### src/rtl/bka16_share_ctrl.sv
// Two-requester controller that time-shares one 16-bit Brent-Kung adder.
// 32-bit adds run as low pass, high pass and, when needed, a carry-increment pass.
module bka16_nocin (
  input  logic [15:0] a_i,
  input  logic [15:0] b_i,
  output logic [15:0] sum_o,
  output logic        cout_o
);
  // Row 0 holds bit generate/propagate. Rows 1-4 are the up-sweep (span 1,2,4,8).
  // Rows 5-7 are the down-sweep (span 4,2,1), which fills in the remaining prefixes.
  logic [7:0][15:0] g, p;

  assign g[0] = a_i & b_i;
  assign p[0] = a_i ^ b_i;

  for (genvar l = 1; l < 8; l++) begin : g_lvl
    localparam int D = (l <= 4) ? (1 << (l - 1)) : (1 << (7 - l));
    for (genvar i = 0; i < 16; i++) begin : g_bit
      localparam bit UP = (l <= 4) && (((i + 1) % (2 * D)) == 0);
      localparam bit DN = (l > 4) && (((i + 1) % (2 * D)) == D) && (i >= 2 * D);
      if (UP || DN) begin : g_op
        assign g[l][i] = g[l-1][i] | (p[l-1][i] & g[l-1][i-D]);
        assign p[l][i] = p[l-1][i] & p[l-1][i-D];
      end else begin : g_pass
        assign g[l][i] = g[l-1][i];
        assign p[l][i] = p[l-1][i];
      end
    end
  end

  assign sum_o  = p[0] ^ {g[7][14:0], 1'b0};
  assign cout_o = g[7][15];
endmodule

module bka16_share_ctrl (
  input  logic        clk,
  input  logic        rst,
  input  logic        req0_valid,
  output logic        req0_ready,
  input  logic        req0_wide,
  input  logic [31:0] req0_a,
  input  logic [31:0] req0_b,
  input  logic        req1_valid,
  output logic        req1_ready,
  input  logic        req1_wide,
  input  logic [31:0] req1_a,
  input  logic [31:0] req1_b,
  output logic        rsp_valid,
  input  logic        rsp_ready,
  output logic        rsp_id,
  output logic [31:0] rsp_sum,
  output logic        rsp_cout
);
  typedef enum logic [2:0] {IDLE, LO, HI, INC, RESP} state_e;

  state_e      state_q;
  logic        rr_q, wide_q, id_q, clo_q, chi_q, cout_q;
  logic [31:0] a_q, b_q, sum_q;

  logic        gnt0, gnt1;
  logic [15:0] add_a, add_b, add_s;
  logic        add_c;

  assign gnt0 = req0_valid & (~req1_valid | ~rr_q);
  assign gnt1 = req1_valid & (~req0_valid |  rr_q);

  // Gated by rst so nothing is offered while reset is held, even though the state sits in IDLE.
  assign req0_ready = (state_q == IDLE) & gnt0 & ~rst;
  assign req1_ready = (state_q == IDLE) & gnt1 & ~rst;

  always_comb begin
    add_a = 16'h0;
    add_b = 16'h0;
    case (state_q)
      LO:      begin add_a = a_q[15:0];    add_b = b_q[15:0];  end
      HI:      begin add_a = a_q[31:16];   add_b = b_q[31:16]; end
      INC:     begin add_a = sum_q[31:16]; add_b = 16'h0001;   end
      default: ;
    endcase
  end

  bka16_nocin u_add (.a_i(add_a), .b_i(add_b), .sum_o(add_s), .cout_o(add_c));

  always_ff @(posedge clk or posedge rst) begin
    if (rst) begin
      state_q <= IDLE;
      rr_q    <= 1'b0;
      wide_q  <= 1'b0;
      id_q    <= 1'b0;
      clo_q   <= 1'b0;
      chi_q   <= 1'b0;
      cout_q  <= 1'b0;
      a_q     <= '0;
      b_q     <= '0;
      sum_q   <= '0;
    end else begin
      case (state_q)
        IDLE: if (gnt0 | gnt1) begin
          a_q     <= gnt1 ? req1_a : req0_a;
          b_q     <= gnt1 ? req1_b : req0_b;
          wide_q  <= gnt1 ? req1_wide : req0_wide;
          id_q    <= gnt1;
          rr_q    <= ~gnt1;
          state_q <= LO;
        end
        LO: begin
          sum_q[15:0] <= add_s;
          clo_q       <= add_c;
          if (wide_q) state_q <= HI;
          else begin
            sum_q[31:16] <= 16'h0;
            cout_q       <= add_c;
            state_q      <= RESP;
          end
        end
        HI: begin
          sum_q[31:16] <= add_s;
          chi_q        <= add_c;
          if (clo_q) state_q <= INC;
          else begin
            cout_q  <= add_c;
            state_q <= RESP;
          end
        end
        INC: begin
          sum_q[31:16] <= add_s;
          cout_q       <= chi_q | add_c;
          state_q      <= RESP;
        end
        RESP: if (rsp_ready) state_q <= IDLE;
        default: state_q <= IDLE;
      endcase
    end
  end

  assign rsp_valid = (state_q == RESP);
  assign rsp_id    = id_q;
  assign rsp_sum   = sum_q;
  assign rsp_cout  = cout_q;
endmodule

### config.mk
export PLATFORM = asap7
export DESIGN_NAME = bka16_share_ctrl
export DESIGN_NICKNAME = d
export VERILOG_FILES = /design/src/rtl/bka16_share_ctrl.sv
export SDC_FILE = /design/constraint.sdc
export NUM_CORES = 1
export LEC_CHECK = 0
export ABC_AREA = 1
export BUFFER_PORTS_ARGS = -buffer_cell BUFx2_ASAP7_75t_R
export CELL_PAD_IN_SITES_DETAIL_PLACEMENT = 1
export CELL_PAD_IN_SITES_GLOBAL_PLACEMENT = 2
export CORE_AREA = 1.5 1.5 13 24.5
export CORNER = TC
export CTS_BUF_LIST = BUFx8_ASAP7_75t_R
export DETAILED_ROUTE_END_ITERATION = 6
export DIE_AREA = 0 0 14.5 26
export PLACE_DENSITY = 0.91
export SLEW_MARGIN = 15
export SYNTH_ARGS = -nofsm -noshare
export SYNTH_HDL_FRONTEND = slang
export SYNTH_SLANG_ARGS = --single-unit
### constraint.sdc
# times in ps, capacitances in fF
create_clock -name clk -period 720 [get_ports clk]
set_input_delay 144 -clock clk [delete_from_list [all_inputs] [get_ports clk]]
set_output_delay 144 -clock clk [all_outputs]
set_load 3 [all_outputs]
==> impl_metrics.ini, run 1 <==
[run_status]
outcome = complete, no violations

[clock_tree]
clkLatencyLatePin_ps = 59
hold_buffers = 0
postCtsSetupRepairBufs = 0
clk_pin_slew_worst_paths_ps = 18
ctsLongestPathBuffers = 2
clock-root-buffer = BUFx8
cts_inserted_buffers = 9
clkSinkCount = 105
postCtsResizedCells = 0
tritoncts = built
cts_max_level = 3

[routing]
route.detailed.drc = 0
finalWirelength_mm = 2.68
dr_total_vias = 7017
first_iter_violations = 220
dr.pass1.iters = 4
wl_per_cell_um = 2.47
via_per_inst = 6.49
postRouteAntennaNets = 0

[worst_setup_path]
cp_data_arrival_time_ps = 665
cp_top_family = compound AO/OA/AOI/OAI gates
critPathKind = reg2reg
required_ps = 759
cp-start-kind = register
worst_path_largest_cell_delay_ps = 112
slowest_stage = DFFASRHQNx1
crit_buf_inv = 1
path_cells = NOR2x2, NAND2x2, OA22x2, OA21x2, NOR2x1, FAx1, AOI21x1, INVx1, OAI21x1, OAI21x1, NOR2x2, OAI21x1, OAI21x1, AOI21x1, FAx1, AO32x1
crit_top_cell = OAI21x1
crit_path_end_kind = register
crit_path_max_fanout = 10

[timing]
fin_crit_sh = 0.870
hold_slack_ps = 57.0
hold_viol_final = 0
fmax_mhz = 1600
clock_skew_ps = 4.66
rsz0062_at_grt = no
setup_tns_ps = 0
finalCriticalPeriod_ps = 626
drv_slew = 0
maxSlewHeadroom = 0.318
worst_slew_pin_slew_ps = 218
setup_viol = 0

[layout]
instances_no_fill = 1082
final_layout_size_suffix_gt1_frac = 0.258
final_nets = 1053
syn2layout_area_growth_pct = 23.2
n_antenna_cell = 0
fin_util = 0.437

[place]
hpwlAfterDp_mm = 2.18
dp_cells = 1067
gp_congestion = 0.591
portBuffers = 171

[synth]
synthTopCellsByArea = DFFASRHQNx1 43%, AO32x1 7.3%, AO21x1 6.0%
synth_seq_cells = 105
syn-cell-area_um2 = 92.0
synth_largest_area_cell = DFFASRHQNx1
ys_seq_area_frac = 0.432
ys_async_sr_fraction = 1.00
yosys_warnings = 1
ys.flop_type = DFFASRHQNx1
synth.avg_cell_area_um2 = 0.140
netlist_instances = 657
synth_top_area_frac = 0.432
synthDistinctLibCells = 31

[global_route]
grt_pass1_vias = 6954
grt-busiest-layer = M3
gr-total-overflow = 0
grt_pass1_wl_mm = 3.99
gr-usage-all-layers = 0.0866
use_m2 = 0.148
use_m3 = 0.194
grt_max_degree = 66
m4_usage = 0.0287

[pwr]
power_density_nw_per_um2 = 9090
vdd_ir_drop_max_mv = 3.28
power_leakage_nw = 72.5

[min_path]
hp-class = reg2reg

[floorplan]
row_count = 84
initial_core_util = 0.355
die_y_um = 26
ios = 172
coreArea_um2 = 260
dieArea_um2 = 377
die_width_um = 14.5

[run]
drv_cap = 0
[cells in the final DEF (no fill, tap or decap)]
cell	instances
INVx2	1
AO221x1	24
BUFx2	171
XNOR2x2	9
BUFx8	10
INVx1	120
AOI21x1	18
INVx5	1
NOR2x1	59
TIEHIx1	105
NAND2x1	54
BUFx3	8
NAND2x2	3
DFFASRHQNx1	105
FAx1	8
OA21x2	4
NOR2x2	4
NAND3x1	21
AO22x2	1
AND3x1	18
AO22x1	3
AO21x1	63
AO32x1	58
AND2x2	6
AOI221x1	1
XOR2x2	11
OAI21x1	8
OA22x2	1
AOI22x1	9
OAI22x1	4
INVx4	2
INVx3	3
BUFx6f	1
[cell type report]
| cell class | instances | area, um^2 |
|---|---|---|
| Inverter | 122 | 5.50 |
| Multi-Input combinational cell | 387 | 43.2 |
| Tie cell | 105 | 4.59 |
| Timing Repair Buffer | 180 | 13.3 |
| Clock inverter | 5 | 0.306 |
| Clock buffer | 10 | 1.75 |
| Tap cell | 168 | 4.90 |
| Sequential cell | 105 | 39.8 |
| Fill cell | 1747 | 146 |
[sequential cells by signal, indices dropped and copies added, names as in the netlist]
register,count
rsp_sum,32
clo_q,1
b_q,32
state_q,3
rsp_id,1
chi_q,1
rr_q,1
rsp_cout,1
wide_q,1
a_q,32
[power by group]
part | switching [W] | internal [W] | total [W]
sequential | 0.0000430 | 0.000282 | 0.000325
clock | 0.0000570 | 0.0000493 | 0.000106
combinational | 0.000364 | 0.000236 | 0.000600
total | 0.000464 | 0.000567 | 0.00103
[per-stage QoR]
step	total power (W)	instance area, um^2	setup slack (ps)
finish	0.00103	113	93.9
global route	0.00107	113	73.7
CTS	0.00104	113	98.8
detailed placement	0.000933	111	97.1
global placement	0.000927	111	109
floorplan	0.000835	96.6	24.4
[routing by layer]
| layer | part of all wire | vias to the layer above | wire [um] |
|---|---|---|---|
| M5 | 0.084 | 0 | 224 |
| M4 | 0.077 | 128 | 206 |
| M7 | 0 | - | 0 |
| M6 | 0 | 0 | 0 |
| M1 | - | 2610 | - |
| M3 | 0.54 | 405 | 1450 |
| M2 | 0.30 | 3874 | 798 |
[final timing paths]
| check | start | to | slack [ps] | cells after the start |
|---|---|---|---|---|
| worst min-delay path | rsp_sum[17]$_DFFE_PP0P_ | rsp_sum[17]$_DFFE_PP0P_ | 57 | 1 |
| worst min register to register | rsp_sum[17]$_DFFE_PP0P_ | rsp_sum[17]$_DFFE_PP0P_ | 57 | 1 |
| worst max-delay path | state_q[0]$_DFFE_PP0P_ | rsp_sum[30]$_DFFE_PP0P_ | 94 | 16 |
| min in group asynchronous | rst | b_q[8]$_DFFE_PP0P_ | 96 | 2 |
| max in group asynchronous | rst | rsp_id$_DFFE_PP0P_ | 406 | 4 |
| worst max register to register | state_q[0]$_DFFE_PP0P_ | rsp_sum[30]$_DFFE_PP0P_ | 94 | 16 |
[cells by family (layout without fill, tap and decap cells)]
| family | Yosys count | in the layout | share of synthesized area |
|---|---|---|---|
| other | 1 | 105 | 0.000475 |
| flip-flops | 105 | 105 | 0.432 |
| AND/OR/NAND/NOR | 165 | 165 | 0.178 |
| adder cells (fa/ha/maj) | 8 | 8 | 0.0177 |
| buffers and inverters | 164 | 317 | 0.0976 |
| AO/OA/AOI/OAI | 194 | 194 | 0.239 |
| XOR/XNOR | 20 | 20 | 0.0348 |
[synthesized netlist by cell type, types with 2 or more instances]
cell type / instances
AO32x1: 58
BUFx4f: 2
NAND3x1: 21
NAND2x1: 54
INVx1: 119
NOR2x1: 59
AO22x1: 3
AND3x1: 18
NAND2x2: 3
BUFx2: 34
OAI21x1: 8
INVx3: 2
AOI21x1: 18
AO221x1: 24
XOR2x2: 11
BUFx6f: 5
OAI22x1: 4
OA21x2: 4
AOI22x1: 9
AND2x2: 6
NOR2x2: 4
AO21x1: 63
FAx1: 8
XNOR2x2: 9
DFFASRHQNx1: 105
(Power assumes the default switching activity.)
==> run 2: changes to the inputs <==
- CORE_AREA: 1.5 1.5 13 24.5 -> 1.5 1.5 13.9 26.4
- DIE_AREA: 0 0 14.5 26 -> 0 0 15.4 27.9
- PLACE_DENSITY: 0.91 -> 0.93
- SYNTH_HIERARCHICAL: unset -> 1
- SYNTH_MINIMUM_KEEP_SIZE: unset -> 0
==> run 2 against run 1 <==
  * Cell area grew 17%
  * First-iteration DRC count down 45%
  * Final cell count increased by 21%
  * Die area rose by 14%
  * Sequential power shrank 6%
  * Sequential share of layout area shrank 5.0 points
  * Critical path type unchanged
  * Largest power group unchanged
  * Highest routed layer unchanged
==> impl_metrics.ini, run 2 <==
[pwr]
intPower_w = 0.000560
vdd_ir_drop_max_mv = 3.23
p_sw_w = 0.000513
power_leakage_nw = 88.9
combPwrFrac = 0.610
power_frac_clock = 0.105
power_density_nw_per_um2 = 8110
switching_share = 0.478
seqPwrFrac = 0.285

[synth]
synth_commonest_cells = 141 x OAI21x1, 127 x NAND2x1, 123 x INVx1
synth-adder-area-share = 0.0182
netlist_instances = 881
ys.flop_type = DFFASRHQNx1
synthTopCellsByArea = DFFASRHQNx1 36%, OAI21x1 15%, NAND2x1 10%
yosysMostFrequentCell = OAI21x1
synth_comb_area_leader = simple AND/OR/NAND/NOR gates
syn-cell-area_um2 = 112
ys_seq_area_frac = 0.357
synthDistinctLibCells = 31
synth_largest_area_cell = DFFASRHQNx1
yosys_warnings = 33
synthSimpleGateAreaFrac = 0.279
synth_compound_area_frac = 0.222
synth_seq_cells = 105
synth.avg_cell_area_um2 = 0.127
synth_top_area_frac = 0.357
ys_async_sr_fraction = 1.00
yosys.area_share.xor_xnor = 0.0273

[routing]
wl_m2_mm = 1.00
first_iter_violations = 122
m3_length_mm = 1.47
wl_m4_um = 186
finalWirelength_mm = 2.82
wl_per_cell_um = 2.16
postRouteAntennaNets = 0
dr.pass1.iters = 3
route.detailed.drc = 0
dr_total_vias = 8141
via_per_inst = 6.24

[worst_setup_path]
cp_data_arrival_time_ps = 640
crit_path_end_kind = register
cp-start-kind = register
crit_path_max_fanout = 19
required_ps = 759
critPathKind = reg2reg

[layout]
final_cell_mix = 171 x BUFx2, 141 x OAI21x1, 127 x NAND2x1, 122 x INVx1
n_antenna_cell = 0
final-seq-area_um2 = 39.8
multi_input_area_um2 = 61.0
final_layout_size_suffix_gt1_frac = 0.291
n_fill_cell = 2063
syn2layout_area_growth_pct = 18.6
final_nets = 1260
mostFrequentLayoutCell = BUFx2
instances_no_fill = 1304

[floorplan]
ios = 172
coreArea_um2 = 304
dieArea_um2 = 430
initial_core_util = 0.367
die_width_um = 15.4
die_y_um = 27.9
row_count = 91

[timing]
fin_crit_sh = 0.835
rsz0062_at_grt = no
hold_viol_final = 0
drv_slew = 0
fmax_mhz = 1660
maxSlewHeadroom = 0.310
worst_slew_pin_slew_ps = 221
setup_tns_ps = 0
hold_slack_ps = 59.7
finalCriticalPeriod_ps = 601
setup_viol = 0
clock_skew_ps = 5.30

[clock_tree]
tritoncts = built
clkLatencyLatePin_ps = 59
cts_inserted_buffers = 9
clk_pin_slew_worst_paths_ps = 22
postCtsResizedCells = 0
clock-root-buffer = BUFx8
postCtsSetupRepairBufs = 0
ctsLongestPathBuffers = 2
clkSinkCount = 105
hold_buffers = 0
cts_max_level = 3

[place]
hpwlAfterDp_mm = 2.26
dp_cells = 1288
portBuffers = 171
gp_congestion = 0.551

[run_status]
outcome = complete, no violations

[global_route]
grt_max_degree = 69
gr-usage-all-layers = 0.0805
grt_pass1_wl_mm = 4.36
gr-total-overflow = 0
grt_pass1_vias = 8123

[min_path]
hp-class = reg2reg

[run]
drv_cap = 0
-- run 2: cells by family after synthesis --
logic type | Yosys count
AND/OR/NAND/NOR | 336
AO/OA/AOI/OAI | 221
other | 1
XOR/XNOR | 19
buffers and inverters | 188
adder cells (fa/ha/maj) | 11
flip-flops | 105
-- run 2: final cells by class --
class	instances	share of cell area
well taps	182	0.0401
clock buffers	9	0.0119
repair buffers	183	0.103
clock inverters	7	0.00650
flip-flops and latches	105	0.301
tie cells	105	0.0347
inverters	126	0.0424
multi-input cells	587	0.461
-- run 2: critical path: stages, from the launching register on --
cell,delay [ps]
DFFASRHQNx1,95
NAND2x2,67
NOR2x2,68
NAND2x1,33
NAND3x1,16
AND2x2,26
FAx1,39
INVx1,20
OAI22x1,16
OAI21x1,17
AOI21x1,26
OAI21x1,18
AOI21x1,22
FAx1,25
XOR2x2,40
OA21x2,21
AO21x2,20
-- run 2: path summary, 6_finish.rpt --
check / start / end / slack (ps) / cells past startpoint
max: state_q[2]$_DFFE_PP0P_ / rsp_sum[31]$_DFFE_PP0P_ / 119 / 16
min: rr_q$_DFFE_PP0P_ / rr_q$_DFFE_PP0P_ / 60 / 1
max reg2reg: state_q[2]$_DFFE_PP0P_ / rsp_sum[31]$_DFFE_PP0P_ / 119 / 16
min reg2reg: rr_q$_DFFE_PP0P_ / rr_q$_DFFE_PP0P_ / 60 / 1
max in group asynchronous: rst / rsp_sum[20]$_DFFE_PP0P_ / 455 / 3
min in group asynchronous: rst / b_q[21]$_DFFE_PP0P_ / 113 / 2
-- run 2: power by group through the flow --
stage | Combinational (W) | Clock [W] | Sequential, W
floorplan | 0.000580 | 0 | 0.000302
global placement | 0.000653 | 0 | 0.000310
detailed placement | 0.000660 | 0 | 0.000311
CTS | 0.000661 | 0.000114 | 0.000307
global route | 0.000692 | 0.000120 | 0.000310
finish | 0.000655 | 0.000112 | 0.000306
-- run 2: metal layers --
layer,share of wire,GRT usage,up-vias
M7,0,0,-
M5,0.059,0.0331,0
M3,0.52,0.175,346
M6,0,0,0
M1,-,-,3139
M4,0.066,0.0245,96
M2,0.35,0.158,4560
-- run 2: through the flow --
step / utilization / total power, W / instance area, um^2 / setup WS [ps]
final: 0.436 / 0.00107 / 132 / 119
after global routing: 0.436 / 0.00112 / 132 / 94.7
after CTS: 0.436 / 0.00108 / 132 / 126
after detailed placement: 0.428 / 0.000971 / 130 / 134
after global placement: 0.428 / 0.000963 / 130 / 141
after floorplan: - / 0.000882 / 116 / 22.7
==> run 3: changes to the inputs <==
- clock period: 720 -> 590 ps (I/O delays scaled with it)
==> run 3 against run 2 <==
  * Clock power is 18% higher
  * Non-clock buffer count up 7
  * Clock skew down 0.49 ps
  * Register-to-register slack worse by 80 ps
  * Critical endpoint unchanged
  * First-iteration DRC count increased by 9.0%
  * Sequential cell count unchanged
  * Sequential share of layout area down 0.096 points
  * Critical path type unchanged
  * Combinational power up 24%
  * Hold slack improved by 0.23 ps
  * Cell area increased by 0.32%
  * Clock-buffer cell count did not move
==> impl_metrics.ini, run 3 (synthesized netlist as in run 2, its figures left out) <==
[worst_setup_path]
required_ps = 630
path_cells = INVx3, NAND2x2, NOR2x2, BUFx6f, NAND2x1, NAND3x1, XOR2x2, NAND2x2, OAI21x1, AOI21x1, OAI21x1, AOI21x1, FAx1, XOR2x2, OA21x2, AO21x2
crit_path_max_fanout = 57
crit_buf_inv = 2
cp_data_arrival_time_ps = 590
slowest_stage = DFFASRHQNx1
crit_path_end_kind = register
critPathKind = reg2reg
cp_top_family = simple AND/OR/NAND/NOR gates
cp-start-kind = register
worst_path_largest_cell_delay_ps = 80

[pwr]
combPwrFrac = 0.619
intPower_w = 0.000689
switching_share = 0.476
p_sw_w = 0.000625
vdd_ir_drop_max_mv = 4.01
power_leakage_nw = 89.9
power_frac_clock = 0.101
power_w = 0.00131
seqPwrFrac = 0.281
power_density_nw_per_um2 = 9900

[run]
drv_cap = 0

[floorplan]
row_count = 91
coreArea_um2 = 304
die_width_um = 15.4
ios = 172
die_y_um = 27.9
initial_core_util = 0.367
dieArea_um2 = 430

[clock_tree]
clkSinkCount = 105
cts_inserted_buffers = 9
ctsLongestPathBuffers = 2
clock-root-buffer = BUFx8
clk_pin_slew_worst_paths_ps = 20
tritoncts = built
postCtsResizedCells = 0
clkLatencyLatePin_ps = 58
cts_max_level = 3

[global_route]
grt_pass1_vias = 8200
grt_pass1_wl_mm = 4.41
gr-usage-all-layers = 0.0809
grt_max_degree = 106
gr-total-overflow = 0

[layout]
n_antenna_cell = 0
final_nets = 1267
final_layout_size_suffix_gt1_frac = 0.295
final_area_um2 = 133
syn2layout_area_growth_pct = 19.0
final_cell_mix = 171 x BUFx2, 141 x OAI21x1, 127 x NAND2x1, 122 x INVx1
mostFrequentLayoutCell = BUFx2

[timing]
setup_viol = 0
fin_crit_sh = 0.933
worst_slew_pin_slew_ps = 209
finalCriticalPeriod_ps = 551
fmax_mhz = 1820
setup_ws_ps = 39.4
setup_tns_ps = 0
rsz0062_at_grt = no
hold_slack_ps = 59.9
drv_slew = 0
hold_viol_final = 0
clock_skew_ps = 4.81
maxSlewHeadroom = 0.348

[place]
portBuffers = 171
dpl_cell_area_um2 = 130
gp_congestion = 0.558
hpwlAfterDp_mm = 2.28
place_ws_ps = 43.4

[routing]
dr.pass1.iters = 4
wl_per_cell_um = 2.17
wl_m2_um = 943
wl_m4_um = 218
postRouteAntennaNets = 0
finalWirelength_mm = 2.85
via_per_inst = 6.27
route.detailed.drc = 0
dr_total_vias = 8214
m3_length_mm = 1.49
first_iter_violations = 133

[min_path]
hp-class = reg2reg

[run_status]
outcome = complete, no violations
-- run 3: cell types whose count changed in the layout (fill, tap and decap cells not counted), sizes merged --
cell,previous run,this run
BUF,192,199
CKINVDC,1,0
INV,132,133
-- run 3: final timing paths --
check | slack [ps] | startpoint | cells after the start | end
setup / recovery | 39 | state_q[0]$_DFFE_PP0P_ | 16 | rsp_sum[31]$_DFFE_PP0P_
hold / removal | 60 | rr_q$_DFFE_PP0P_ | 1 | rr_q$_DFFE_PP0P_
setup reg to reg | 39 | state_q[0]$_DFFE_PP0P_ | 16 | rsp_sum[31]$_DFFE_PP0P_
hold reg to reg | 60 | rr_q$_DFFE_PP0P_ | 1 | rr_q$_DFFE_PP0P_
max in group asynchronous | 420 | rst | 3 | rsp_sum[2]$_DFFE_PP0P_
min in group asynchronous | 99 | rst | 3 | rsp_id$_DFFE_PP0P_
-- run 3: layout make-up --
type	count	area, um^2
clock buffers	9	1.57
clock inverters	7	0.554
fillers	2105	171
inverters	126	5.61
multi-input cells	587	61.0
flip-flops and latches	105	39.8
well taps	182	5.31
tie cells	105	4.59
repair buffers	190	14.4
-- run 3: per-layer routing --
| layer | GRT usage | part of all wire | vias up |
|---|---|---|---|
| M5 | 0.0358 | 0.067 | 0 |
| M3 | 0.176 | 0.52 | 367 |
| M6 | 0 | 0 | 0 |
| M2 | 0.154 | 0.33 | 4588 |
| M1 | - | - | 3153 |
| M4 | 0.0271 | 0.077 | 106 |
| M7 | 0 | 0 | - |
-- run 3: what timing repair did --
item	CTS	global route
setup endpoints to repair	0	2
setup buffers	0	4
hold buffers	0	0
-- run 3: power groups by stage --
stage	registers, W	logic (W)	clock network [W]
finish	0.000369	0.000813	0.000132
global route	0.000374	0.000858	0.000140
CTS	0.000374	0.000813	0.000134
detailed placement	0.000379	0.000810	0
global placement	0.000377	0.000800	0
floorplan	0.000367	0.000708	0
-- run 3: through the flow --
stage | utilization | std cells
5_1_grt | 0.437 | 1311
3_3_place_gp | 0.429 | 1291
4_1_cts | 0.436 | 1307
2_1_floorplan | - | 985
3_5_place_dp | 0.429 | 1291
6_report | 0.437 | 1311
